This design was run with modified .lib files in place of the original ASAP7 PDK's. Gate delays, capacitances and power were changed (see the excerpt below), so these are not the results of the original ASAP7. The PDK's .lef, .gds and wire RC files are unchanged.

[config.mk]
export PLATFORM = asap7
export DESIGN_NAME = fuzzy_rule_seq
export DESIGN_NICKNAME = d
export VERILOG_FILES = /design/src/rtl/fuzzy_rule_seq_pkg.sv /design/src/rtl/fuzzy_rule_mac.sv /design/src/rtl/fuzzy_rule_seq.sv
export SDC_FILE = /design/constraint.sdc
export NUM_CORES = 1
export LEC_CHECK = 0
export BUFFER_PORTS_ARGS = -buffer_cell BUFx4_ASAP7_75t_R
export CAP_MARGIN = 10
export CORE_MARGIN = 1
export CORE_UTILIZATION = 50
export CORNER = TC
export DETAILED_ROUTE_END_ITERATION = 12
export PLACE_DENSITY = 0.81
export SLEW_MARGIN = 10
export SYNTH_ARGS = -nofsm -noshare
export SYNTH_HDL_FRONTEND = slang
export SYNTH_HIERARCHICAL = 1
export SYNTH_MINIMUM_KEEP_SIZE = 0
export SYNTH_SLANG_ARGS = --single-unit
export TC_NLDM_LIB_FILES = /design/modified/asap7sc7p5t_AO_RVT_TT_nldm_211120.lib /design/modified/asap7sc7p5t_INVBUF_RVT_TT_nldm_220122.lib /design/modified/asap7sc7p5t_OA_RVT_TT_nldm_211120.lib /design/modified/asap7sc7p5t_SIMPLE_RVT_TT_nldm_211120.lib /design/modified/asap7sc7p5t_SEQ_RVT_TT_nldm_220123.lib
[constraint.sdc]
# times in ps, capacitances in fF
create_clock -name clk -period 1580 [get_ports clk]
set_input_delay 79 -clock clk [delete_from_list [all_inputs] [get_ports clk]]
set_output_delay 79 -clock clk [all_outputs]
set_load 5 [all_outputs]
[src/rtl/fuzzy_rule_seq_pkg.sv]
// Shared definitions for the serial fuzzy rule sequencer: widths, state
// encoding, the default 3x3 consequent table and the min operator.
package fuzzy_pkg;
    localparam int W_MU  = 16;
    localparam int W_C   = 16;
    localparam int NUM_W = W_MU + W_C + 4;
    localparam int DEN_W = W_MU + 4;

    typedef logic [3:0] rule_idx_t;

    typedef enum logic [1:0] {IDLE, RUN, DONE} state_t;

    // Rule k = 3*i + j holds C = 8192*(i+j-2); k=8 sits in the MSBs.
    localparam logic [9*W_C-1:0] CONSEQ_DEF = {
        16'h4000, 16'h2000, 16'h0000,
        16'h2000, 16'h0000, 16'hE000,
        16'h0000, 16'hE000, 16'hC000
    };

    // Fuzzy AND; on a tie either operand is equally correct.
    function automatic logic [W_MU-1:0] mu_min(input logic [W_MU-1:0] a,
                                               input logic [W_MU-1:0] b);
        return (a < b) ? a : b;
    endfunction
endpackage

[src/rtl/fuzzy_rule_mac.sv]
// One rule evaluation per cycle: w = min(a, b), num += w*C, den += w.
// clr zeroes both accumulators, en adds the current rule.
module fuzzy_rule_mac
    import fuzzy_pkg::*;
#(
    parameter int MW = W_MU,
    parameter int CW = W_C,
    parameter int NW = MW + CW + 4,
    parameter int DW = MW + 4
) (
    input  logic                 clk,
    input  logic                 rst_n,
    input  logic                 clr,
    input  logic                 en,
    input  logic [MW-1:0]        mu_a,
    input  logic [MW-1:0]        mu_b,
    input  logic signed [CW-1:0] conseq,
    output logic [MW-1:0]        w,
    output logic signed [NW-1:0] acc_num,
    output logic [DW-1:0]        acc_den
);
    logic signed [MW:0]    w_s;
    logic signed [MW+CW:0] prod;

    // Firing strength and its signed weighted consequent.
    always_comb begin
        w    = mu_min(mu_a, mu_b);
        w_s  = $signed({1'b0, w});
        prod = w_s * conseq;
    end

    // Accumulate; widths leave headroom for all nine rules at full scale.
    always_ff @(posedge clk or negedge rst_n) begin
        if (!rst_n) begin
            acc_num <= '0;
            acc_den <= '0;
        end else if (clr) begin
            acc_num <= '0;
            acc_den <= '0;
        end else if (en) begin
            acc_num <= acc_num + NW'(prod);
            acc_den <= acc_den + DW'(w);
        end
    end
endmodule

[src/rtl/fuzzy_rule_seq.sv]
// Serial 3x3 fuzzy rule evaluator: accepts six memberships, walks the nine
// rules through one min/MAC unit and presents num = sum(w*C), den = sum(w).
// Optional macro FUZZY_RULE_MASK_EN adds a per-rule enable port rule_mask.
module fuzzy_rule_seq #(
    parameter int              W_MU   = fuzzy_pkg::W_MU,
    parameter int              W_C    = fuzzy_pkg::W_C,
    parameter logic [9*W_C-1:0] CONSEQ = fuzzy_pkg::CONSEQ_DEF
) (
    input  logic                       clk,
    input  logic                       rst_n,
    input  logic                       in_valid,
    output logic                       in_ready,
    input  logic [W_MU-1:0]            muT_neg,
    input  logic [W_MU-1:0]            muT_zero,
    input  logic [W_MU-1:0]            muT_pos,
    input  logic [W_MU-1:0]            muD_neg,
    input  logic [W_MU-1:0]            muD_zero,
    input  logic [W_MU-1:0]            muD_pos,
`ifdef FUZZY_RULE_MASK_EN
    input  logic [8:0]                 rule_mask,
`endif
    output logic                       out_valid,
    input  logic                       out_ready,
    output logic signed [W_MU+W_C+3:0] num,
    output logic [W_MU+3:0]            den,
    output logic                       den_zero,
    output logic                       busy
);
    import fuzzy_pkg::*;

    localparam int NW = W_MU + W_C + 4;
    localparam int DW = W_MU + 4;

    state_t                 state;
    rule_idx_t              idx;
    logic [2:0][W_MU-1:0]   mu_t;
    logic [2:0][W_MU-1:0]   mu_d;
    logic [8:0]             mask;
    logic [1:0]             ti;
    logic [1:0]             dj;
    logic [W_MU-1:0]        op_a;
    logic [W_MU-1:0]        w;
    logic signed [W_C-1:0]  c_k;
    logic                   accept;
    logic                   any_w;

    assign in_ready = (state == IDLE);
    assign accept   = in_valid && in_ready;

`ifdef FUZZY_RULE_MASK_EN
    // Rule enables are captured together with the memberships.
    always_ff @(posedge clk or negedge rst_n) begin
        if (!rst_n)      mask <= '1;
        else if (accept) mask <= rule_mask;
    end
`else
    assign mask = '1;
`endif

    // Operand mux for rule idx; a masked rule sees a zero T membership so w=0.
    always_comb begin
        ti   = 2'(idx / 4'd3);
        dj   = 2'(idx % 4'd3);
        op_a = mask[idx] ? mu_t[ti] : '0;
        c_k  = CONSEQ[int'(idx)*W_C +: W_C];
    end

    fuzzy_rule_mac #(.MW(W_MU), .CW(W_C), .NW(NW), .DW(DW)) u_mac (
        .clk     (clk),
        .rst_n   (rst_n),
        .clr     (accept),
        .en      (state == RUN),
        .mu_a    (op_a),
        .mu_b    (mu_d[dj]),
        .conseq  (c_k),
        .w       (w),
        .acc_num (num),
        .acc_den (den)
    );

    // Control FSM: latch on accept, one rule per cycle, hold result until taken.
    always_ff @(posedge clk or negedge rst_n) begin
        if (!rst_n) begin
            state     <= IDLE;
            idx       <= '0;
            out_valid <= 1'b0;
            den_zero  <= 1'b0;
            busy      <= 1'b0;
            any_w     <= 1'b0;
            mu_t      <= '0;
            mu_d      <= '0;
        end else begin
            case (state)
                IDLE: if (accept) begin
                    mu_t     <= {muT_pos, muT_zero, muT_neg};
                    mu_d     <= {muD_pos, muD_zero, muD_neg};
                    idx      <= '0;
                    any_w    <= 1'b0;
                    den_zero <= 1'b0;
                    busy     <= 1'b1;
                    state    <= RUN;
                end
                RUN: begin
                    any_w <= any_w | (w != '0);
                    if (idx == rule_idx_t'(8)) begin
                        den_zero  <= !(any_w || (w != '0));
                        out_valid <= 1'b1;
                        state     <= DONE;
                    end else begin
                        idx <= idx + 1'b1;
                    end
                end
                DONE: if (out_ready) begin
                    out_valid <= 1'b0;
                    busy      <= 1'b0;
                    state     <= IDLE;
                end
                default: state <= IDLE;
            endcase
        end
    end
endmodule

[asap7_excerpts/config.mk]
# Excerpt of asap7/config.mk
# The design's config.mk overrides what is set with ?=.
export DONT_USE_CELLS          = *x1p*_ASAP7* *xp*_ASAP7*
export DONT_USE_CELLS          += SDF* ICG*
export IO_PLACER_H             ?= M4
export IO_PLACER_V             ?= M5
export MIN_ROUTING_LAYER       ?= M2
export MIN_CLK_ROUTING_LAYER   ?= M4
export MAX_ROUTING_LAYER       ?= M7
[asap7_excerpts/tech.lef]
# Excerpt of asap7/lef/asap7_tech_1x_201209.lef
LAYER M1
  TYPE ROUTING ;
  DIRECTION VERTICAL ;
  PITCH 0.036 ;
  WIDTH 0.018 ;
END M1
LAYER M2
  TYPE ROUTING ;
  DIRECTION HORIZONTAL ;
  WIDTH 0.018 ;
  PITCH 0.045 0.036 ;
END M2
LAYER M3
  TYPE ROUTING ;
  DIRECTION VERTICAL ;
  PITCH 0.036 ;
  WIDTH 0.018 ;
END M3
LAYER M4
  TYPE ROUTING ;
  DIRECTION HORIZONTAL ;
  PITCH 0.048 ;
  WIDTH 0.024 ;
END M4
LAYER M5
  TYPE ROUTING ;
  DIRECTION VERTICAL ;
  PITCH 0.048 ;
  WIDTH 0.024 ;
END M5
LAYER M6
  TYPE ROUTING ;
  DIRECTION HORIZONTAL ;
  PITCH 0.064 ;
  WIDTH 0.032 ;
END M6
LAYER M7
  TYPE ROUTING ;
  DIRECTION VERTICAL ;
  PITCH 0.064 ;
  WIDTH 0.032 ;
  TYPE ROUTING ;
  DIRECTION VERTICAL ;
END M7
# Excerpt of asap7/lef/asap7sc7p5t_28_R_1x_220121a.lef
SITE asap7sc7p5t
  CLASS CORE ;
  SIZE 0.054 BY 0.270 ;
END asap7sc7p5t
[asap7_excerpts/setRC.tcl]
# Excerpt of asap7/setRC.tcl
# Resistance in kohm and capacitance in fF, per um of wire. Final timing uses extracted values instead.
set_layer_rc -layer M2 -resistance 4.62311E-02 -capacitance 1.84542E-01
set_layer_rc -layer M3 -resistance 3.63251E-02 -capacitance 1.53955E-01
set_layer_rc -layer M4 -resistance 2.03083E-02 -capacitance 1.89434E-01
set_layer_rc -layer M5 -resistance 1.93005E-02 -capacitance 1.71593E-01
set_layer_rc -layer M6 -resistance 1.18619E-02 -capacitance 1.76146E-01
set_layer_rc -layer M7 -resistance 1.25311E-02 -capacitance 1.47030E-01
set_wire_rc -signal -resistance 3.23151E-02 -capacitance 1.73323E-01
set_wire_rc -clock -resistance 5.13971E-02 -capacitance 1.44549E-01
[asap7_excerpts/modified/cells.lib]
/* Modified .lib (not the original ASAP7 values) */
/* Excerpt of the modified library that the flow read. Cells: for some kinds of gate, the type with
   the most instances after synthesis of run 1. Some cells of the worst setup path after synthesis
   of run 1 are included. Some of that path's arcs have their delay table, with only the index
   points near the path's slews and loads. Where several tables fit an arc's edges, the slowest sets
   its delay; tables that set no delay on this path are left out. Further tables are examples, with
   their first few index points only. Units and nominal conditions, the same in each file, are given
   once. Everything else is left out. */
/* /design/modified/asap7sc7p5t_AO_RVT_TT_nldm_211120.lib (modified) */
library (asap7sc7p5t_AO_RVT_TT_nldm_211120) {
  delay_model : table_lookup;
  capacitive_load_unit (1,ff);
  leakage_power_unit : "1pW";
  time_unit : "1ps";
  voltage_unit : "1V";
  input_threshold_pct_fall : 50;
  input_threshold_pct_rise : 50;
  nom_voltage : 0.7;
  output_threshold_pct_fall : 50;
  output_threshold_pct_rise : 50;
  slew_lower_threshold_pct_fall : 10;
  slew_lower_threshold_pct_rise : 10;
  slew_upper_threshold_pct_fall : 90;
  slew_upper_threshold_pct_rise : 90;
  lu_table_template (delay_template_7x7_x1) {
    variable_1 : input_net_transition;
    variable_2 : total_output_net_capacitance;
  }
  cell (AO21x1_ASAP7_75t_R) {
    area : 0.08748;
    leakage_power () {
      value : 74.0131;
    }
    pin (Y) {
      direction : output;
      function : "(A1 * A2) + (B)";
      max_capacitance : 46.08;
      timing () {
        related_pin : "B";
        timing_sense : positive_unate;
        timing_type : combinational;
        when : "(!A1 * A2)";
        cell_fall (delay_template_7x7_x1) {
          index_1 ("5, 10, 20");
          index_2 ("0.72, 1.44, 2.88");
          values ( \
            "18.729, 21.4751, 26.2151", \
            "19.8526, 22.5989, 27.3361", \
            "22.1557, 24.8837, 29.6287" \
          );
        }
      }
    }
    pin (A1) {
      direction : input;
      capacitance : 0.355856;
      rise_capacitance : 0.355856;
      fall_capacitance : 0.350387;
    }
    pin (A2) {
      direction : input;
      capacitance : 0.364813;
      rise_capacitance : 0.364813;
      fall_capacitance : 0.36455;
    }
    pin (B) {
      direction : input;
      capacitance : 0.365272;
      rise_capacitance : 0.361286;
      fall_capacitance : 0.365272;
    }
  }
}
/* /design/modified/asap7sc7p5t_INVBUF_RVT_TT_nldm_220122.lib (modified) */
library (asap7sc7p5t_INVBUF_RVT_TT_nldm_211120) {
  lu_table_template (delay_template_7x7_x1) {
    variable_1 : input_net_transition;
    variable_2 : total_output_net_capacitance;
  }
  power_lut_template (power_template_7x7_x1) {
    variable_1 : input_transition_time;
    variable_2 : total_output_net_capacitance;
  }
  cell (BUFx2_ASAP7_75t_R) {
    area : 0.0729;
    leakage_power () {
      value : 91.4054;
    }
    pin (Y) {
      direction : output;
      function : "A";
      max_capacitance : 92.16;
      timing () {
        related_pin : "A";
        timing_sense : positive_unate;
        timing_type : combinational;
        cell_rise (delay_template_7x7_x1) {
          index_1 ("5, 10, 20");
          index_2 ("1.44, 2.88");
          values ( \
            "13.0257, 15.576", \
            "14.393, 16.8897", \
            "16.8779, 19.3914" \
          );
        }
      }
      internal_power () {
        related_pin : "A";
        rise_power (power_template_7x7_x1) {
          index_1 ("5, 10");
          index_2 ("1.44, 2.88, 5.76");
          values ( \
            "0.158152, 0.165715, 0.172544", \
            "0.154835, 0.16177, 0.169504" \
          );
        }
      }
    }
    pin (A) {
      direction : input;
      capacitance : 0.45948;
      rise_capacitance : 0.45948;
      fall_capacitance : 0.459438;
    }
  }
  cell (INVx1_ASAP7_75t_R) {
    area : 0.04374;
    leakage_power () {
      value : 21.9983;
    }
    pin (Y) {
      direction : output;
      function : "!A";
      max_capacitance : 46.08;
      timing () {
        related_pin : "A";
        timing_sense : negative_unate;
        timing_type : combinational;
        cell_fall (delay_template_7x7_x1) {
          index_1 ("5, 10, 20, 40, 80, 160");
          index_2 ("0.72, 1.44, 2.88, 5.76");
          values ( \
            "8.04694, 11.2509, 17.5247, 30.0478", \
            "10.3354, 13.6139, 19.8813, 32.3599", \
            "13.5422, 17.9216, 24.6583, 37.114", \
            "17.7805, 23.8823, 32.9415, 46.9657", \
            "23.2591, 31.782, 44.4834, 63.171", \
            "30.1748, 41.8601, 59.4498, 85.3959" \
          );
        }
      }
    }
    pin (A) {
      direction : input;
      capacitance : 0.508341;
      rise_capacitance : 0.508341;
      fall_capacitance : 0.508111;
    }
  }
}
/* /design/modified/asap7sc7p5t_OA_RVT_TT_nldm_211120.lib (modified) */
library (asap7sc7p5t_OA_RVT_TT_nldm_211120) {
  lu_table_template (delay_template_7x7_x1) {
    variable_1 : input_net_transition;
    variable_2 : total_output_net_capacitance;
  }
  cell (OA21x2_ASAP7_75t_R) {
    area : 0.10206;
    leakage_power () {
      value : 71.1288;
    }
    pin (Y) {
      direction : output;
      function : "(A1 * B) + (A2 * B)";
      max_capacitance : 92.16;
    }
    pin (A1) {
      direction : input;
      capacitance : 0.427107;
      rise_capacitance : 0.421302;
      fall_capacitance : 0.427107;
    }
    pin (A2) {
      direction : input;
      capacitance : 0.450366;
      rise_capacitance : 0.449621;
      fall_capacitance : 0.450366;
    }
    pin (B) {
      direction : input;
      capacitance : 0.440944;
      rise_capacitance : 0.440944;
      fall_capacitance : 0.435135;
    }
  }
  cell (OAI22x1_ASAP7_75t_R) {
    area : 0.1458;
    pin (Y) {
      direction : output;
      function : "(!A1 * !A2) + (!B1 * !B2)";
      max_capacitance : 46.08;
      timing () {
        related_pin : "B1";
        timing_sense : negative_unate;
        timing_type : combinational;
        when : "(A1 * !A2 * !B2)";
        cell_fall (delay_template_7x7_x1) {
          index_1 ("10, 20");
          index_2 ("0.72, 1.44");
          values ( \
            "9.30288, 11.1054", \
            "11.2157, 13.1606" \
          );
        }
      }
    }
    pin (A1) {
      direction : input;
      capacitance : 0.824108;
      rise_capacitance : 0.811749;
      fall_capacitance : 0.824108;
    }
    pin (A2) {
      direction : input;
      capacitance : 0.930314;
      rise_capacitance : 0.930314;
      fall_capacitance : 0.928843;
    }
    pin (B1) {
      direction : input;
      capacitance : 0.753636;
      rise_capacitance : 0.752343;
      fall_capacitance : 0.753636;
    }
    pin (B2) {
      direction : input;
      capacitance : 0.863778;
      rise_capacitance : 0.863778;
      fall_capacitance : 0.851851;
    }
  }
}
/* /design/modified/asap7sc7p5t_SIMPLE_RVT_TT_nldm_211120.lib (modified) */
library (asap7sc7p5t_SIMPLE_RVT_TT_nldm_211120) {
  lu_table_template (delay_template_7x7_x1) {
    variable_1 : input_net_transition;
    variable_2 : total_output_net_capacitance;
  }
  power_lut_template (power_template_7x7_x1) {
    variable_1 : input_transition_time;
    variable_2 : total_output_net_capacitance;
  }
  cell (AND2x2_ASAP7_75t_R) {
    area : 0.08748;
    leakage_power () {
      value : 67.4037;
    }
    pin (Y) {
      direction : output;
      function : "(A * B)";
      max_capacitance : 92.16;
    }
    pin (A) {
      direction : input;
      capacitance : 0.352828;
      rise_capacitance : 0.352828;
      fall_capacitance : 0.343175;
    }
    pin (B) {
      direction : input;
      capacitance : 0.384215;
      rise_capacitance : 0.383998;
      fall_capacitance : 0.384215;
    }
  }
  cell (AND5x1_ASAP7_75t_R) {
    area : 0.11664;
    pin (Y) {
      direction : output;
      function : "(A * B * C * D * E)";
      max_capacitance : 368.64;
      timing () {
        related_pin : "A";
        timing_sense : positive_unate;
        timing_type : combinational;
        cell_rise (delay_template_7x7_x1) {
          index_1 ("5, 10, 20");
          index_2 ("5.76, 11.52");
          values ( \
            "59.4691, 84.8839", \
            "60.6678, 86.0675", \
            "63.1601, 88.5957" \
          );
        }
      }
    }
    pin (A) {
      direction : input;
      capacitance : 0.376281;
      rise_capacitance : 0.374886;
      fall_capacitance : 0.376281;
    }
    pin (B) {
      direction : input;
      capacitance : 0.341393;
      rise_capacitance : 0.341393;
      fall_capacitance : 0.333595;
    }
    pin (C) {
      direction : input;
      capacitance : 0.340716;
      rise_capacitance : 0.340716;
      fall_capacitance : 0.332067;
    }
    pin (D) {
      direction : input;
      capacitance : 0.341766;
      rise_capacitance : 0.341766;
      fall_capacitance : 0.332345;
    }
    pin (E) {
      direction : input;
      capacitance : 0.368668;
      rise_capacitance : 0.368668;
      fall_capacitance : 0.358514;
    }
  }
  cell (FAx1_ASAP7_75t_R) {
    area : 0.20412;
    leakage_power () {
      value : 169.751;
    }
    pin (CON) {
      direction : output;
      function : "(!A * !B) + (!A * !CI) + (!B * !CI)";
      max_capacitance : 46.08;
      timing () {
        related_pin : "A";
        timing_sense : negative_unate;
        timing_type : combinational;
        cell_rise (delay_template_7x7_x1) {
          index_1 ("5, 10");
          index_2 ("0.72, 1.44");
          values ( \
            "13.9891, 18.0927", \
            "15.1543, 19.2972" \
          );
        }
      }
      internal_power () {
        related_pin : "CI";
        when : "(!A * B)";
        rise_power (power_template_7x7_x1) {
          index_1 ("5, 10");
          index_2 ("0.72, 1.44, 2.88");
          values ( \
            "0.151674, 0.152263, 0.152821", \
            "0.150602, 0.15112, 0.151806" \
          );
        }
      }
    }
    pin (SN) {
      direction : output;
      function : "(A * B * !CI) + (A * !B * CI) + (!A * B * CI) + (!A * !B * !CI)";
      max_capacitance : 46.08;
    }
    pin (A) {
      direction : input;
      capacitance : 1.64426;
      rise_capacitance : 1.64096;
      fall_capacitance : 1.64426;
    }
    pin (B) {
      direction : input;
      capacitance : 1.79704;
      rise_capacitance : 1.79627;
      fall_capacitance : 1.79704;
    }
    pin (CI) {
      direction : input;
      capacitance : 1.34501;
      rise_capacitance : 1.34307;
      fall_capacitance : 1.34501;
    }
  }
  cell (NAND2x1_ASAP7_75t_R) {
    area : 0.08748;
    leakage_power () {
      value : 64.7772;
    }
    pin (Y) {
      direction : output;
      function : "(!A) + (!B)";
      max_capacitance : 46.08;
      timing () {
        related_pin : "A";
        timing_sense : negative_unate;
        timing_type : combinational;
        cell_rise (delay_template_7x7_x1) {
          index_1 ("5, 10, 20");
          index_2 ("0.72, 1.44");
          values ( \
            "11.5186, 14.8088", \
            "13.4227, 16.8209", \
            "17.4833, 20.8175" \
          );
        }
      }
    }
    pin (A) {
      direction : input;
      capacitance : 0.673324;
      rise_capacitance : 0.673324;
      fall_capacitance : 0.6487;
    }
    pin (B) {
      direction : input;
      capacitance : 0.673425;
      rise_capacitance : 0.672413;
      fall_capacitance : 0.673425;
    }
  }
  cell (NOR2x1_ASAP7_75t_R) {
    area : 0.08748;
    leakage_power () {
      value : 64.8296;
    }
    pin (Y) {
      direction : output;
      function : "(!A * !B)";
      max_capacitance : 46.08;
      timing () {
        related_pin : "B";
        timing_sense : negative_unate;
        timing_type : combinational;
        cell_rise (delay_template_7x7_x1) {
          index_1 ("20, 40, 80");
          index_2 ("0.72, 1.44");
          values ( \
            "8.96287, 11.5524", \
            "11.4432, 14.9021", \
            "14.5272, 19.2413" \
          );
        }
      }
    }
    pin (A) {
      direction : input;
      capacitance : 0.911238;
      rise_capacitance : 0.877006;
      fall_capacitance : 0.911238;
    }
    pin (B) {
      direction : input;
      capacitance : 0.925634;
      rise_capacitance : 0.925634;
      fall_capacitance : 0.923386;
    }
  }
  cell (OR2x2_ASAP7_75t_R) {
    area : 0.08748;
    leakage_power () {
      value : 87.1079;
    }
    pin (Y) {
      direction : output;
      function : "(A) + (B)";
      max_capacitance : 92.16;
      timing () {
        related_pin : "B";
        timing_sense : positive_unate;
        timing_type : combinational;
        cell_fall (delay_template_7x7_x1) {
          index_1 ("5, 10");
          index_2 ("1.44, 2.88");
          values ( \
            "25.469, 29.3217", \
            "26.9905, 30.8252" \
          );
        }
      }
    }
    pin (A) {
      direction : input;
      capacitance : 0.359769;
      rise_capacitance : 0.351775;
      fall_capacitance : 0.359769;
    }
    pin (B) {
      direction : input;
      capacitance : 0.369742;
      rise_capacitance : 0.369742;
      fall_capacitance : 0.368887;
    }
  }
  cell (TIEHIx1_ASAP7_75t_R) {
    area : 0.04374;
    leakage_power () {
      value : 0.42088;
    }
    pin (H) {
      direction : output;
      function : "1";
    }
  }
  cell (XNOR2x2_ASAP7_75t_R) {
    area : 0.16038;
    leakage_power () {
      value : 106.442;
    }
    pin (Y) {
      direction : output;
      function : "(A * B) + (!A * !B)";
      max_capacitance : 92.16;
      timing () {
        related_pin : "A";
        timing_sense : positive_unate;
        timing_type : combinational;
        when : "B";
        cell_rise (delay_template_7x7_x1) {
          index_1 ("5, 10");
          index_2 ("1.44, 2.88");
          values ( \
            "20.1097, 23.5035", \
            "21.17, 24.5633" \
          );
        }
      }
    }
    pin (A) {
      direction : input;
      capacitance : 0.778124;
      rise_capacitance : 0.774714;
      fall_capacitance : 0.778124;
    }
    pin (B) {
      direction : input;
      capacitance : 0.752278;
      rise_capacitance : 0.752278;
      fall_capacitance : 0.668616;
    }
  }
}
/* /design/modified/asap7sc7p5t_SEQ_RVT_TT_nldm_220123.lib (modified) */
library (asap7sc7p5t_SEQ_RVT_TT_nldm_220123) {
  lu_table_template (delay_template_7x7) {
    variable_1 : input_net_transition;
    variable_2 : total_output_net_capacitance;
  }
  power_lut_template (passive_power_template_7x1) {
    variable_1 : input_transition_time;
  }
  cell (DFFASRHQNx1_ASAP7_75t_R) {
    area : 0.37908;
    leakage_power () {
      value : 115.422;
    }
    pin (QN) {
      direction : output;
      function : "IQN";
      max_capacitance : 46.08;
      timing () {
        related_pin : "CLK";
        timing_sense : non_unate;
        timing_type : rising_edge;
        cell_rise (delay_template_7x7) {
          index_1 ("5, 10");
          index_2 ("2.88, 5.76");
          values ( \
            "80.602, 98.0948", \
            "82.7457, 100.24" \
          );
        }
      }
    }
    pin (CLK) {
      direction : input;
      capacitance : 0.300884;
      rise_capacitance : 0.300884;
      fall_capacitance : 0.299712;
      internal_power () {
        when : "(!D * !RESETN * !SETN * !QN)";
        rise_power (passive_power_template_7x1) {
          index_1 ("5, 10, 20");
          values ( \
            "0.224292, 0.221851, 0.217752" \
          );
        }
      }
    }
    pin (D) {
      direction : input;
      capacitance : 0.365091;
      rise_capacitance : 0.365091;
      fall_capacitance : 0.363191;
    }
    pin (RESETN) {
      direction : input;
      capacitance : 0.480863;
      rise_capacitance : 0.480863;
      fall_capacitance : 0.479261;
    }
    pin (SETN) {
      direction : input;
      capacitance : 0.701643;
      rise_capacitance : 0.700206;
      fall_capacitance : 0.701643;
    }
    ff (IQN,IQNN) {
      clear : "!SETN";
      clocked_on : "CLK";
      next_state : "!D";
      preset : "!RESETN";
    }
  }
}
The following results are with the modified .lib, not the original.
Word-level counts from Yosys, hierarchy flattened. Memories as Yosys holds them, arrays and structs flattened. Cells that the tools add are included.

$add $sub $neg: 3. $mul: 1. Div/mod/pow operators: 2. Order comparisons: 4. Equality and inequality tests: 7. Shift operators: 1. Mux-type cells: 27. Bitwise gates (word level): 1. Reduce and logical (&&, ||, !) cells: 16.

Operators by type and width (count): $shiftx 144x9->16 const A (1); $mux 36 (2); $bmux 16 s2 (2); $mux 16 (4); $mux 20 (2); $add 36x33->36 (1); $mul 17x16->33 (1); $add 20x16->20 (1); $lt 16x16->1 (1); $reduce_bool 16->1 (1); $reduce_and 3->1 (5); $mux 4 (2); $pmux 1 s2 (4); $pmux 4 s2 (1); $reduce_bool 2->1 (4); $lt 2x3->1 const B (2); $mux 1 (6); $mux 2 (3); $ne 2x2->1 const B (3); $pmux 2 s3 (1); $lt 4x5->1 const B (1); $add 4x1->4 const B (1); $div 4x2->4 const B (1); $eq 4x4->1 const B (1); 10 further kinds (11).

Register bits: 162. ROM bits: 16. Input bits: 100. Output and inout port bits: 60. Logic and storage cells: 77. Memories: 1.

Memory list: (name not given) (words 16, bits a word 1, rd ports 1, clocked after Yosys merged registers in 0, write ports 0, line fuzzy_rule_seq.sv:64) `op_a = mask[idx] ? mu_t[ti] : '0;`.

Longest topological paths before layout. Gate-level depths: netlist of run 1.

Depth in word-level cells: 11. Mapped depth: 44.

Hierarchy. Netlist of run 1, hierarchy kept.

By module, submodules not included: fuzzy_rule_mac (instances 1, cells an instance 1785, area an instance 199.571 µm²); fuzzy_rule_seq (instances 1, cells an instance 651, area an instance 86.897 µm²).

Worst setup path after synthesis of run 1. OpenSTA, ideal clock, no wires.

Kind: register -> register. From: reg idx[1]. To: reg u_mac.acc_num[32]. Data arrival time: 1122.9 ps. Data required time: 1557.5 ps. Setup slack: 434.6 ps. Cell stages (with the launch flop): 44. Path buffers: 5. Period minus slack after synthesis: 1145.4 ps. Path through: DFFASRHQNx1 -> INVx1 -> OR3x1 -> AO32x1 -> BUFx2 -> BUFx2 -> NOR2x1 -> OAI22x1 -> INVx1 -> OR2x2 -> AND5x1 -> AND3x1 -> AOI211x1 -> BUFx2 -> AND2x2 -> AOI21x1 -> INVx1 -> BUFx2 -> [8 not listed] -> INVx1 -> FAx1 -> INVx1 -> FAx1 -> OR2x2 -> MAJx2 -> INVx1 -> AOI21x1 -> INVx1 -> AO32x1 -> AND3x1 -> OR2x2 -> AO32x1 -> AO21x1 -> OR3x1 -> AOI21x1 -> OR3x1 -> BUFx2.

Cells in the longest elaborated chain, start to end: 10.

Ends and longest elaborated chain: from (decl) (line fuzzy_rule_seq.sv:35) `rule_idx_t idx;`; from (signal assigned) (line fuzzy_rule_seq.sv:110) `idx <= idx + 1'b1;`; $div 4x2->4 (line fuzzy_rule_seq.sv:62) `ti = 2'(idx / 4'd3);`; $bmux 16 s2 (line fuzzy_rule_seq.sv:64); $mux 16 (implied by the code) (line fuzzy_rule_seq.sv:64); $mux 16 (line fuzzy_rule_seq.sv:64); $lt 16x16->1 (line fuzzy_rule_seq_pkg.sv:23) `return (a < b) ? a : b;`; $mux 16 (line fuzzy_rule_seq_pkg.sv:23); $mul 17x16->33 * (line fuzzy_rule_mac.sv:29) `prod = w_s * conseq;`; $add 36x33->36 * (line fuzzy_rule_mac.sv:41) `acc_num <= acc_num + NW'(prod);`; $mux 36 * (line fuzzy_rule_mac.sv:40) `end else if (en) begin`; $mux 36 * (line fuzzy_rule_mac.sv:37) `end else if (clr) begin`; to (signal assigned) (line fuzzy_rule_mac.sv:41); to (decl) (line fuzzy_rule_mac.sv:19) `output logic signed [NW-1:0] acc_num,`.

Mark *: on every way between the ends. The rest lies on a longest branch, timed or not. The select of a mux whose other input is x is not followed. A chain may end at the register's enable or synchronous reset.

Worst setup path in the final report of run 1.
From: reg idx[3]. To: reg u_mac.acc_num[32].

Cells in the longest elaborated chain, start to end: 10.

Ends and longest elaborated chain: $div 4x2->4 (line fuzzy_rule_seq.sv:62); $bmux 16 s2 (line fuzzy_rule_seq.sv:64); $mux 16 (implied by the code) (line fuzzy_rule_seq.sv:64); $mux 16 (line fuzzy_rule_seq.sv:64); $lt 16x16->1 (line fuzzy_rule_seq_pkg.sv:23); $mux 16 * (line fuzzy_rule_seq_pkg.sv:23); net w[10] (line fuzzy_rule_seq.sv:42) `logic [W_MU-1:0] w;`; $mul 17x16->33 * (line fuzzy_rule_mac.sv:29); $add 36x33->36 * (line fuzzy_rule_mac.sv:41); $mux 36 * (line fuzzy_rule_mac.sv:40); $mux 36 * (line fuzzy_rule_mac.sv:37).

The timed path passes the listed nets; every way through them passes the cells marked *. The select of a mux whose other input is x is not followed.

Use of the excerpt's cells after synthesis of run 1.
Cells by type: INVx1 (count 451, area of all instances 19.727 µm²); BUFx2 (count 316, area of all instances 23.036 µm²); AND2x2 (count 240, area of all instances 20.995 µm²); FAx1 (count 225, area of all instances 45.927 µm²); DFFASRHQNx1 (count 162, area of all instances 61.411 µm²); NAND2x1 (count 158, area of all instances 13.822 µm²); AO21x1 (count 152, area of all instances 13.297 µm²); NOR2x1 (count 125, area of all instances 10.935 µm²); XNOR2x2 (count 83, area of all instances 13.312 µm²); OR2x2 (count 31, area of all instances 2.712 µm²); OA21x2 (count 26, area of all instances 2.654 µm²); OAI22x1 (count 19, area of all instances 2.770 µm²); AND5x1 (count 5, area of all instances 0.583 µm²); TIEHIx1 (count 2, area of all instances 0.087 µm²); types not in the excerpt (30) (count 441, area of all instances 55.200 µm²); all cells (count 2436, area of all instances 286.468 µm²).

Slew, load and delay along the worst setup path after synthesis of run 1. OpenSTA, ideal clock, no wires.

Kind: register -> register. Launch clock arrival: 0.0 ps.

Arcs: DFFASRHQNx1 (timing arc CLK -> QN, edge in and out rise -> rise, input transition 0.0 ps, load capacitance 3.88 fF, arc delay 84.5 ps, output arrival 84.5 ps); INVx1 (timing arc A -> Y, edge in and out rise -> fall, input transition 59.1 ps, load capacitance 3.16 fF, arc delay 40.0 ps, output arrival 124.6 ps); OR3x1 (timing arc B -> Y, edge in and out fall -> fall, input transition 45.6 ps, load capacitance 0.97 fF, arc delay 42.2 ps, output arrival 166.7 ps); AO32x1 (timing arc A3 -> Y, edge in and out fall -> fall, input transition 16.4 ps, load capacitance 1.91 fF, arc delay 34.5 ps, output arrival 201.2 ps); BUFx2 (timing arc A -> Y, edge in and out fall -> fall, input transition 17.7 ps, load capacitance 6.99 fF, arc delay 25.3 ps, output arrival 226.5 ps); BUFx2 (timing arc A -> Y, edge in and out fall -> fall, input transition 21.1 ps, load capacitance 9.23 fF, arc delay 29.1 ps, output arrival 255.6 ps); NOR2x1 (timing arc B -> Y, edge in and out fall -> rise, input transition 26.6 ps, load capacitance 0.75 fF, arc delay 9.9 ps, output arrival 265.5 ps); OAI22x1 (timing arc B1 -> Y, edge in and out rise -> fall, input transition 11.8 ps, load capacitance 1.22 fF, arc delay 10.9 ps, output arrival 276.4 ps); INVx1 (timing arc A -> Y, edge in and out fall -> rise, input transition 18.4 ps, load capacitance 1.28 fF, arc delay 18.6 ps, output arrival 295.0 ps); OR2x2 (timing arc A -> Y, edge in and out rise -> rise, input transition 21.7 ps, load capacitance 0.75 fF, arc delay 25.5 ps, output arrival 320.5 ps); AND5x1 (timing arc A -> Y, edge in and out rise -> rise, input transition 9.5 ps, load capacitance 0.87 fF, arc delay 39.0 ps, output arrival 359.5 ps); AND3x1 (timing arc A -> Y, edge in and out rise -> rise, input transition 19.4 ps, load capacitance 1.49 fF, arc delay 32.3 ps, output arrival 391.8 ps); [21 not listed]; INVx1 (timing arc A -> Y, edge in and out rise -> fall, input transition 8.2 ps, load capacitance 0.71 fF, arc delay 9.5 ps, output arrival 914.5 ps); AOI21x1 (timing arc A1 -> Y, edge in and out fall -> rise, input transition 9.9 ps, load capacitance 1.30 fF, arc delay 12.0 ps, output arrival 926.5 ps); INVx1 (timing arc A -> Y, edge in and out rise -> fall, input transition 17.3 ps, load capacitance 0.30 fF, arc delay 10.3 ps, output arrival 936.8 ps); AO32x1 (timing arc A3 -> Y, edge in and out fall -> fall, input transition 9.7 ps, load capacitance 0.76 fF, arc delay 28.2 ps, output arrival 965.0 ps); AND3x1 (timing arc C -> Y, edge in and out fall -> fall, input transition 11.0 ps, load capacitance 0.62 fF, arc delay 18.4 ps, output arrival 983.4 ps); OR2x2 (timing arc B -> Y, edge in and out fall -> fall, input transition 9.4 ps, load capacitance 0.30 fF, arc delay 23.8 ps, output arrival 1007.1 ps); AO32x1 (timing arc A3 -> Y, edge in and out fall -> fall, input transition 8.3 ps, load capacitance 0.37 fF, arc delay 26.2 ps, output arrival 1033.3 ps); AO21x1 (timing arc B -> Y, edge in and out fall -> fall, input transition 8.7 ps, load capacitance 0.66 fF, arc delay 19.3 ps, output arrival 1052.6 ps); OR3x1 (timing arc B -> Y, edge in and out fall -> fall, input transition 8.5 ps, load capacitance 0.72 fF, arc delay 31.7 ps, output arrival 1084.3 ps); AOI21x1 (timing arc B -> Y, edge in and out fall -> rise, input transition 13.8 ps, load capacitance 0.42 fF, arc delay 10.5 ps, output arrival 1094.7 ps); OR3x1 (timing arc A -> Y, edge in and out rise -> rise, input transition 11.4 ps, load capacitance 0.46 fF, arc delay 16.0 ps, output arrival 1110.7 ps); BUFx2 (timing arc A -> Y, edge in and out rise -> rise, input transition 8.7 ps, load capacitance 0.37 fF, arc delay 12.2 ps, output arrival 1122.9 ps).

Data arrival time: 1122.9 ps. Data required time: 1557.5 ps. Setup slack: 434.6 ps.

The following results are with the modified .lib, not the original.
==> metrics.md, run 1 <==
| Metric | Value |
|---|---|
| Outcome | finished clean |
| Die ar. | about 670 sq um |
| Initial DRT Pass Iterations | 5 |
| Syn avg cell area | about 0.12 sq um |
| Final Hold Fails | 0 |
| # setup viols final | 0 |
| Post-Synthesis Cells | 2436 |
| Postcts setup bufs | 0 |
| Reg-to-reg critical path endpoint | u_mac/acc_num[32] |
| Worst-Skew Late Latency | 66 ps |
| Synth top area cells | DFFASRHQNx1 21%, FAx1 16%, BUFx2 8.0%, AND2x2 7.3%, INVx1 6.9% |
| Critical Path End Type | flop |
| Slew HR | between 20% and 30% |
| Final Util | 53.0% |
| Bufs and invs on worst path | 9 |
| Crit path max-delay cell type | DFFASRHQNx1 |
| Clock Tree Buf Depth | 2 |
| Most frequent cell after synthesis | INVx1 |
| Min-Delay Path Class | input pin to async pin |
| Distinct cell type count of the synthesized netlist | 44 |
| Hpwl dp | around 4800 um |
| CP max FO | 32 |
| Worst Path Arrival | between 1000 and 1500 ps |
| Top cell by count, worst path | INVx1 |
| Setup_tns | 0 ps |
| R2r setup slk | between 150 and 200 ps |
| CTS root buf | BUFx8 |
| Maxcap violations | 0 |
| CTS tree | done |
| Clock skew | approximately 16 ps |
| Top FF cell, synth | DFFASRHQNx1 |
| Grt ovf | 0 |
| Clock transition at path regs | ~9.9 ps |
| Initial Util | between 50% and 60% |
| Synth Register Bits | between 150 and 200 |
| Routed wire per std cell | 2.24 um |
| N_diodes | 0 |
| IO Pins | 160 |
| Largest net degree at the start of global routing | between 100 and 150 |
| Register area share after synthesis | 21.4% |
| Site Rows | between 80 and 90 |
| Port bufs | approximately 160 |
| Vias in the first global route | 18500 |
| Global-route wire length before repair | 9540 um |
| DRT antenna net count | 0 |
| Layout Nets | roughly 2800 |
| Share of layout cells above drive strength 1 | around 29% |
| Asr flop ratio synth | 100% |
| Routability cong. | 0.604 |
| Tmin final | 1424 ps |
| Yosys warns | 33 |
| Hold_buf cts | 0 |
| Post-synthesis compound-gate area fraction | 15.8% |
| P&R area growth vs syn | 5.00% |
| Cell accounting for the most synthesized area | DFFASRHQNx1 |
| Delay of the slowest cell on the worst path | around 130 ps |
| Xor and xnor area share after synthesis | 8.08% |
| Actual slew at the worst max-slew pin | 245 ps |
| Vias/cell | between 7 and 8 |
| CTS Sinks | 162 |
| CORE AREA | ~570 sq um |
| Via Count | about 19000 |
| Main combinational cell family by area after synthesis | simple AND/OR/NAND/NOR gates |
| Hold Slack | approximately 20 ps |
| CP delay by family, top | compound AO/OA/AOI/OAI gates |
| Setup CP Type | flop to flop |
| Post-synth top cells | 451 x INVx1, 316 x BUFx2, 240 x AND2x2 |
| TritonCTS Buffers | 17 |
| Number of H-tree levels | 4 |
| Fin cells | around 2700 |
| Post-CTS sizing | 0 |
| Max-slew violation count | 0 |
| Worst Path Required | 1614 ps |
| Startpoint types | flop |
| RR Startpoint | idx[3] |
| Simple-gate share of the synthesized area | a little over a fifth |
| Cell Area, Synth | between 200 and 300 sq um |
| Yosys top cell area share | around 21% |
| DR DRC count | 0 |
| Placed cells | 2642 |
| RSZ-0062 raised after global routing | no |
| M4 wire len | 749 um |
| Die Wd | about 26 um |
| WL M2 | slightly below 2000 um |
| Die Y | between 20 and 30 um |
| FMAX | roughly 0.70 GHz |
| Adder-cell share of the synthesized area | 18.0% |
| Final period utilization | 90.1% |
| 1st-iter DRT viols | 491 |
| GRT Util Overall | 11.0% |
| R2R depth | 36 |
| Drt total wl | around 6000 um |
| Worst setup path startpoint | idx[3] |
| WL M3 | 3130 um |
## per-layer routing
layer	vias to the layer above	global-route usage, %	share of wire [%]
M1	6828	-	-
M5	0	2.41	2.5
M3	1518	23.4	52
M4	132	3.25	13
M7	-	0	0
M6	0	0	0
M2	10900	24.6	33
## area by class of cell
cell class | instances | area [sq um]
Timing Repair Buffer | 165 | 16.8
Fill cell | 2646 | 266
Clock buffer | 21 | 6.23
Tie cell | 188 | 8.22
Inverter | 453 | 19.9
Tap cell | 176 | 5.13
Clock inverter | 11 | 1.43
Sequential cell | 162 | 61.4
Multi-Input combinational cell | 1498 | 182
## registers in the layout, indices dropped and copies added (netlist names)
register and flops:
state 2, mu_d 48, busy 1, out_valid 1
mu_t 48, idx 4, u_mac/acc_num 36, u_mac/acc_den 20
den_zero 1, any_w 1
## stage by stage
stage | setup slack [ps] | area (sq um)
3_5_place_dp | 186 | 293
6_report | 156 | 301
4_1_cts | 176 | 301
3_3_place_gp | 224 | 293
5_1_grt | 93.4 | 301
2_1_floorplan | 435 | 295
## logic make-up (layout without fill, tap and decap cells)
kind of cell / after synthesis / count (layout)
xor gates and xnor gates: 144 / 144
buffers and inverters: 773 / 650
other: 3 / 188
AOI/OAI and AO/OA: 394 / 394
DFF: 162 / 162
and+or+nand+nor: 692 / 692
adders and majority gates: 268 / 268
## how the worst max path moves through the flow
stage,depth (start not counted),slack [ps],to
after global placement,36,224,u_mac/acc_num[32]
after detailed placement,36,186,u_mac/acc_num[32]
after global routing,37,93,u_mac/acc_num[32]
final,36,156,u_mac/acc_num[32]
after floorplan,43,435,u_mac/acc_num[32]
after CTS,36,176,u_mac/acc_num[32]
## cell usage in the layout, fill, tap and decap left out, types with 5 or more instances in the layout
cell | synthesis | routed
OR2x2 | 31 | 31
DFFASRHQNx1 | 162 | 162
NOR2x1 | 125 | 125
BUFx16f | 0 | 16
OAI22x1 | 19 | 19
AO31x2 | 6 | 6
AND3x1 | 72 | 72
XNOR2x2 | 83 | 83
AOI21x1 | 44 | 44
FAx1 | 225 | 225
OR3x1 | 30 | 30
AOI211x1 | 9 | 9
TIEHIx1 | 2 | 162
OR4x1 | 9 | 9
TIELOx1 | 1 | 26
AO221x1 | 26 | 26
AOI22x1 | 6 | 6
NAND2x1 | 158 | 158
OA21x2 | 26 | 26
BUFx4 | 0 | 159
AND4x1 | 13 | 13
AO32x1 | 26 | 26
AND5x1 | 5 | 5
INVx1 | 451 | 451
OA211x2 | 22 | 22
AO22x1 | 28 | 28
AND2x2 | 240 | 240
OAI21x1 | 19 | 19
BUFx3 | 3 | 5
MAJx2 | 43 | 43
AO21x1 | 152 | 152
XOR2x2 | 58 | 58
Power of run 1 is left out: the tool's default activity adds up to more than one toggle a clock period on the data nets, which glitch-free logic cannot reach.
==> run 2: changes to the inputs <==
- CTS_BUF_LIST: not set -> BUFx8_ASAP7_75t_R
The following results are with the modified .lib, not the original.
==> run 2 against run 1 <==
Core utilization down 0.53 points. Design area down 1.0%. Cell count unchanged. Count of clock-buffer cells in the layout down 4.
==> metrics.md, run 2 (same netlist as run 1, synthesis figures left out) <==
| Metric | Value |
|---|---|
| Outcome | finished clean |
| Post-CTS sizing | 0 (unchanged) |
| Grt ovf | 0 (unchanged) |
| Drt total wl | 5960 um (-0.48%) |
| Share of layout cells above drive strength 1 | 28.8% (-0.040 points) |
| IO Pins | 160 (unchanged) |
| FMAX | 0.705 GHz (+0.35%) |
| CTS Sinks | 162 (unchanged) |
| Worst Path Required | 1607 ps (-7 ps) |
| Clock skew | 5.43 ps (-10.4 ps) |
| CTS root buf | BUFx8 |
| FF/Latch Area | 61.4 sq um (unchanged) |
| RR Startpoint | idx[3] |
| Via Count | 19400 (+0.10%) |
| Largest net degree at the start of global routing | 120 (unchanged) |
| Setup_tns | 0 ps (unchanged) |
| Global-route wire length before repair | 9510 um (-0.36%) |
| Vias in the first global route | 18500 (-0.21%) |
| Actual slew at the worst max-slew pin | 223 ps (-22.5 ps) |
| CORE AREA | 567 sq um (unchanged) |
| Initial Util | 50.5% (unchanged) |
| RSZ-0062 raised after global routing | no |
| CTS tree | done |
| R2R depth | 37 (+2.8%) |
| R2r setup slk | 161 ps (+5 ps) |
| Critical Path End Type | flop |
| Maxcap violations | 0 (unchanged) |
| # setup viols final | 0 (unchanged) |
| CP delay by family, top | simple AND/OR/NAND/NOR gates |
| Biggest regs | mu_d x48, mu_t x48, u_mac/acc_num x36 |
| N_diodes | 0 (unchanged) |
| Worst-Skew Late Latency | 50 ps (-16 ps) |
| Crit path max-delay cell type | DFFASRHQNx1 |
| Commonest non-fill, non-tap cell in the layout | INVx1 |
| Routed wire per std cell | 2.23 um (-0.48%) |
| Bufs and invs on worst path | 10 (+1) |
| Reg-to-reg critical path endpoint | u_mac/acc_num[32] |
| Slew HR | 30.3% (+7.0 points) |
| Setup CP Type | flop to flop |
| GRT Util Overall | 11.0% (-0.040 points) |
| Worst Path Arrival | 1446 ps (-12 ps) |
| Min-Delay Path Class | input pin to async pin |
| Max-slew violation count | 0 (unchanged) |
| Die Wd | 25.9 um (unchanged) |
| 1st-iter DRT viols | 492 (+0.20%) |
| Initial DRT Pass Iterations | 4 (-1) |
| Port bufs | 159 (unchanged) |
| Delay of the slowest cell on the worst path | 132 ps (about the same) |
| Vias/cell | 7.24 (+0.10%) |
| P&R area growth vs syn | 3.95% |
| Site Rows | 88 (unchanged) |
| Final period utilization | 89.8% (-0.31 points) |
| CP max FO | 24 (-25%) |
| Number of H-tree levels | 4 (unchanged) |
| Startpoint types | flop |
| Hpwl dp | 4770 um (unchanged) |
| Layout Nets | 2810 (unchanged) |
| Die Y | 25.9 um (unchanged) |
| Top cell by count, worst path | INVx1 |
| WL M3 | 3090 um (-1.2%) |
| WL M2 | 1960 um (-0.15%) |
| DRT antenna net count | 0 (unchanged) |
| Footprint of the multi-input gates | 182 sq um (unchanged) |
| DR DRC count | 0 (unchanged) |
| Die ar. | 673 sq um (unchanged) |
| Fill cell count | 2676 (+1.1%) |
| Final Hold Fails | 0 (unchanged) |
| Hold_buf cts | 0 (unchanged) |
| M4 wire len | 764 um (+2.0%) |
| Routability cong. | 0.604 (unchanged) |
| Clock Tree Buf Depth | 2 (unchanged) |
| Postcts setup bufs | 0 (unchanged) |
| Clock transition at path regs | 13 ps (+4 ps) |
| Tmin final | 1419 ps (-4.91 ps) |
| Most frequent cells in the layout | 452 x INVx1, 240 x AND2x2, 225 x FAx1, 162 x DFFASRHQNx1, 162 x TIEHIx1 |
| TritonCTS Buffers | 17 (unchanged) |
## run 2: cell type report
type	instances	share of cell area [%]
Clock inverter	15	0.563
Tap cell	176	1.72
Timing Repair Buffer	165	5.65
Inverter	453	6.68
Sequential cell	162	20.6
Clock buffer	17	0.999
Multi-Input combinational cell	1498	61.0
Tie cell	188	2.76
## run 2: layer usage
layer  up-vias  share of wire (%)  GRT usage [%]
M5           0                2.4           2.38
M2       10900                 33           24.7
M3        1502                 52           23.2
M4         127                 13           3.20
M7           -                  0              0
M6           0                  0              0
M1        6827                  -              -
## run 2: stage by stage
stage / setup WS [ps] / std cells / instance area (sq um) / util, % / hold slack [ps]
after floorplan: 435 / 2621 / 295 / - / 52.8
after global placement: 224 / 2642 / 293 / 51.7 / 62.4
after detailed placement: 186 / 2642 / 293 / 51.7 / 63.7
after CTS: 184 / 2674 / 298 / 52.5 / 32.8
after global routing: 94.9 / 2674 / 298 / 52.5 / 28.8
final: 161 / 2674 / 298 / 52.5 / 29.7
## run 2: how the worst max path moves through the flow
stage,from,end,slack [ps],cells past startpoint
2_1_floorplan,idx[1],u_mac/acc_num[32],435,43
3_3_place_gp,idx[3],u_mac/acc_num[32],224,36
3_5_place_dp,idx[3],u_mac/acc_num[32],186,36
4_1_cts,idx[3],u_mac/acc_num[32],184,36
5_1_grt,idx[3],u_mac/acc_num[32],95,37
6_report,idx[3],u_mac/acc_num[32],161,37
Power of run 2 is left out for the same reason.
==> run 3: changes to the inputs <==
- PLACE_DENSITY: 0.81 -> 0.82
- SYNTH_HIERARCHICAL: 1 -> not set
- SYNTH_MINIMUM_KEEP_SIZE: 0 -> not set
The following results are with the modified .lib, not the original.
==> run 3 against run 2 <==
Sequential share of layout area increased by 5.7 points. Non-clock buffer count decreased by 11. Clock skew increased by 2.9 ps. Worst hold slack got worse by 3.1 ps. Via count decreased by 25%. Sequential cell count decreased by 13. Critical path depth increased by 7. Synthesized cell count decreased by 34%. Maximum frequency decreased by 3.8%. Setup slack got worse by 57 ps. Critical endpoint is now u_mac.acc_num[33].
==> metrics.md, run 3 <==
| Metric | Value |
|---|---|
| Delay of the slowest cell on the worst path | 152 ps (+20 ps) |
| # setup viols final | 0 (unchanged) |
| Postcts setup bufs | 0 (unchanged) |
| Yosys warns | 1 (-97%) |
| Hold_buf cts | 0 (unchanged) |
| Cell Area, Synth | 202 sq um (-30%) |
| P&R area growth vs syn | 6.42% |
| Crit path to | u_mac.acc_num[33] |
| Crit path max-delay cell type | DFFASRHQNx1 |
| Worst-Skew Late Latency | 51 ps (about the same) |
| Final period utilization | 93.4% (+3.6 points) |
| Hold Slack | 26.5 ps (-3.14 ps) |
| Die Y | 22.1 um (-15%) |
| GRT Util Overall | 10.8% (-0.20 points) |
| IO Pins | 160 (unchanged) |
| Worst setup path startpoint | idx[1] |
| R2R depth | 44 (+19%) |
| 1st-iter DRT viols | 474 (-3.7%) |
| Distinct cell type count of the synthesized netlist | 49 (+11%) |
| Largest net degree at the start of global routing | 88 (-27%) |
| Cell accounting for the most synthesized area | DFFASRHQNx1 |
| Layout Nets | 1818 (-35%) |
| Min-Delay Path Class | input pin to async pin |
| TritonCTS Buffers | 17 (unchanged) |
| Commonest non-fill, non-tap cell in the layout | AO21x1 |
| Max-slew violation count | 0 (unchanged) |
| DP Worst Slack | 122 ps (-64.1 ps) |
| CP max FO | 28 (+17%) |
| Die ar. | 488 sq um (-27%) |
| Clock Tree Buf Depth | 2 (unchanged) |
| Post-Synthesis Cells | 1605 (-34%) |
| Share of layout cells above drive strength 1 | 35.2% (+6.4 points) |
| Footprint of the multi-input gates | 122 sq um (-33%) |
| Asr flop ratio synth | 100% (unchanged) |
| Initial DRT Pass Iterations | 4 (unchanged) |
| Critical Path End Type | flop |
| Biggest regs | mu_d x48, mu_t x48, u_mac.acc_num x23 |
| CTS tree | done |
| Synth Register Bits | 149 (-8.0%) |
| Initial Util | 50.4% (-0.073 points) |
| RSZ-0062 raised after global routing | no |
| Grt ovf | 0 (unchanged) |
| RR Startpoint | idx[1] |
| Yosys top cell area share | 28.0% (+6.5 points) |
| Outcome | finished clean |
| Via Count | 14500 (-25%) |
| Worst setup margin | 104 ps (-56.7 ps) |
| Port bufs | 146 (-8.2%) |
| DRT antenna net count | 0 (unchanged) |
| DR DRC count | 0 (unchanged) |
| Hpwl dp | 3450 um (-28%) |
| Startpoint types | flop |
| Worst Path Required | 1604 ps (-3 ps) |
| Post-synth top cells | 226 x BUFx2, 206 x AO21x1, 149 x DFFASRHQNx1 |
| Clock transition at path regs | 11 ps (-2 ps) |
| Synth top area cells | DFFASRHQNx1 28%, AO21x1 8.9%, BUFx2 8.2%, XNOR2x2 5.9%, NOR2x1 4.5% |
| Routed wire per std cell | 2.36 um (+6.0%) |
| Slew HR | 21.4% (-9.0 points) |
| Routability cong. | 0.648 (+7.4%) |
| Setup CP Type | flop to flop |
| Final Hold Fails | 0 (unchanged) |
| Most frequent cell after synthesis | BUFx2 |
| FMAX | 0.678 GHz (-3.8%) |
| N_diodes | 0 (unchanged) |
| Post-CTS sizing | 0 (unchanged) |
| Vias in the first global route | 13200 (-28%) |
| Clock skew | 8.35 ps (+2.92 ps) |
| Reg-to-reg critical path endpoint | u_mac.acc_num[33] |
| Fill cell count | 2032 (-24%) |
| Top FF cell, synth | DFFASRHQNx1 |
| Global-route wire length before repair | 6820 um (-28%) |
| Syn avg cell area | 0.126 sq um (+7.0%) |
| Most frequent cells in the layout | 206 x AO21x1, 149 x DFFASRHQNx1, 149 x TIEHIx1, 146 x BUFx4, 108 x INVx1 |
| Maxcap violations | 0 (unchanged) |
| Top cell by count, worst path | AO21x1 |
| Drt total wl | 4390 um (-26%) |
| Cell area after layout | 215 sq um (-28%) |
| Site Rows | 74 (-16%) |
| CORE AREA | 400 sq um (-29%) |
| Vias/cell | 7.83 (+8.1%) |
| R2r setup slk | 104 ps (-57 ps) |
| Actual slew at the worst max-slew pin | 252 ps (+28.7 ps) |
| Die Wd | 22.1 um (-15%) |
| Worst Path Arrival | 1499 ps (+53 ps) |
| Register area share after synthesis | 28.0% (+6.5 points) |
| Number of H-tree levels | 4 (unchanged) |
| CTS root buf | BUFx8 |
| CTS Sinks | 149 (-8.0%) |
| Setup_tns | 0 ps (unchanged) |
| Tmin final | 1476 ps (+56.7 ps) |
| FF/Latch Area | 56.5 sq um (-8.0%) |
| Cell Area, Placed | 211 sq um (-28%) |
==> run 3: changes by cell type in the layout (fill, tap and decap cells not counted), sizes merged, moves of 40 or more <==
cell,before,now
NAND2,159,62
INV,466,123
AND2,240,97
AO21,152,206
OR3,30,70
FA,225,19
==> run 3: how the worst min path moves through the flow <==
stage / startpoint / end / cells after the start
2_1_floorplan: rst_n / any_w / 0
3_3_place_gp: u_mac.acc_num[35] / u_mac.acc_num[35] / 1
3_5_place_dp: u_mac.acc_num[35] / u_mac.acc_num[35] / 1
4_1_cts: rst_n / u_mac.acc_num[23] / 1
5_1_grt: rst_n / u_mac.acc_num[23] / 1
6_report: rst_n / u_mac.acc_num[23] / 1
==> run 3: through the flow <==
| stage | utilization, % | instances |
|---|---|---|
| 2_1_floorplan | - | 1765 |
| 3_3_place_gp | 52.7 | 1828 |
| 3_5_place_dp | 52.7 | 1828 |
| 4_1_cts | 53.7 | 1858 |
| 5_1_grt | 53.7 | 1858 |
| 6_report | 53.7 | 1858 |
==> run 3: per-layer routing <==
layer	track usage [%]	vias to the layer above	wire, um
M1	-	5379	-
M2	23.6	7947	1500
M3	23.1	1064	2270
M4	2.99	153	454
M5	2.75	2	160
M6	0	2	0
M7	0.116	-	5
==> run 3: cell type report <==
class | count | share of cell area, %
Clock inverter | 13 | 0.482
Timing Repair Buffer | 154 | 7.26
Tie cell | 162 | 3.30
Tap cell | 148 | 2.01
Inverter | 110 | 2.28
Clock buffer | 17 | 1.38
Multi-Input combinational cell | 1105 | 57.0
Sequential cell | 149 | 26.3
==> run 3: logic make-up (layout without fill, tap and decap cells) <==
family	Yosys count	count (layout)	share of synthesized area [%]
compound gates	469	469	26.5
simple gates	468	468	20.9
buf+inv	349	294	11.3
flops	149	149	28.0
xor+xnor	114	114	9.07
fa+ha+maj	54	54	4.20
other cells	2	162	0.0433
==> run 3: worst max-delay path, delay by kind of cell (launching register included) <==
| kind | cells | cell delay, ps |
|---|---|---|
| buffers and inverters | 4 | 145 |
| adders and majority gates | 4 | 107 |
| AOI/OAI and AO/OA | 21 | 547 |
| xor gates and xnor gates | 5 | 154 |
| and+or+nand+nor | 10 | 335 |
| DFF | 1 | 152 |
Power of run 3 is left out for the same reason.
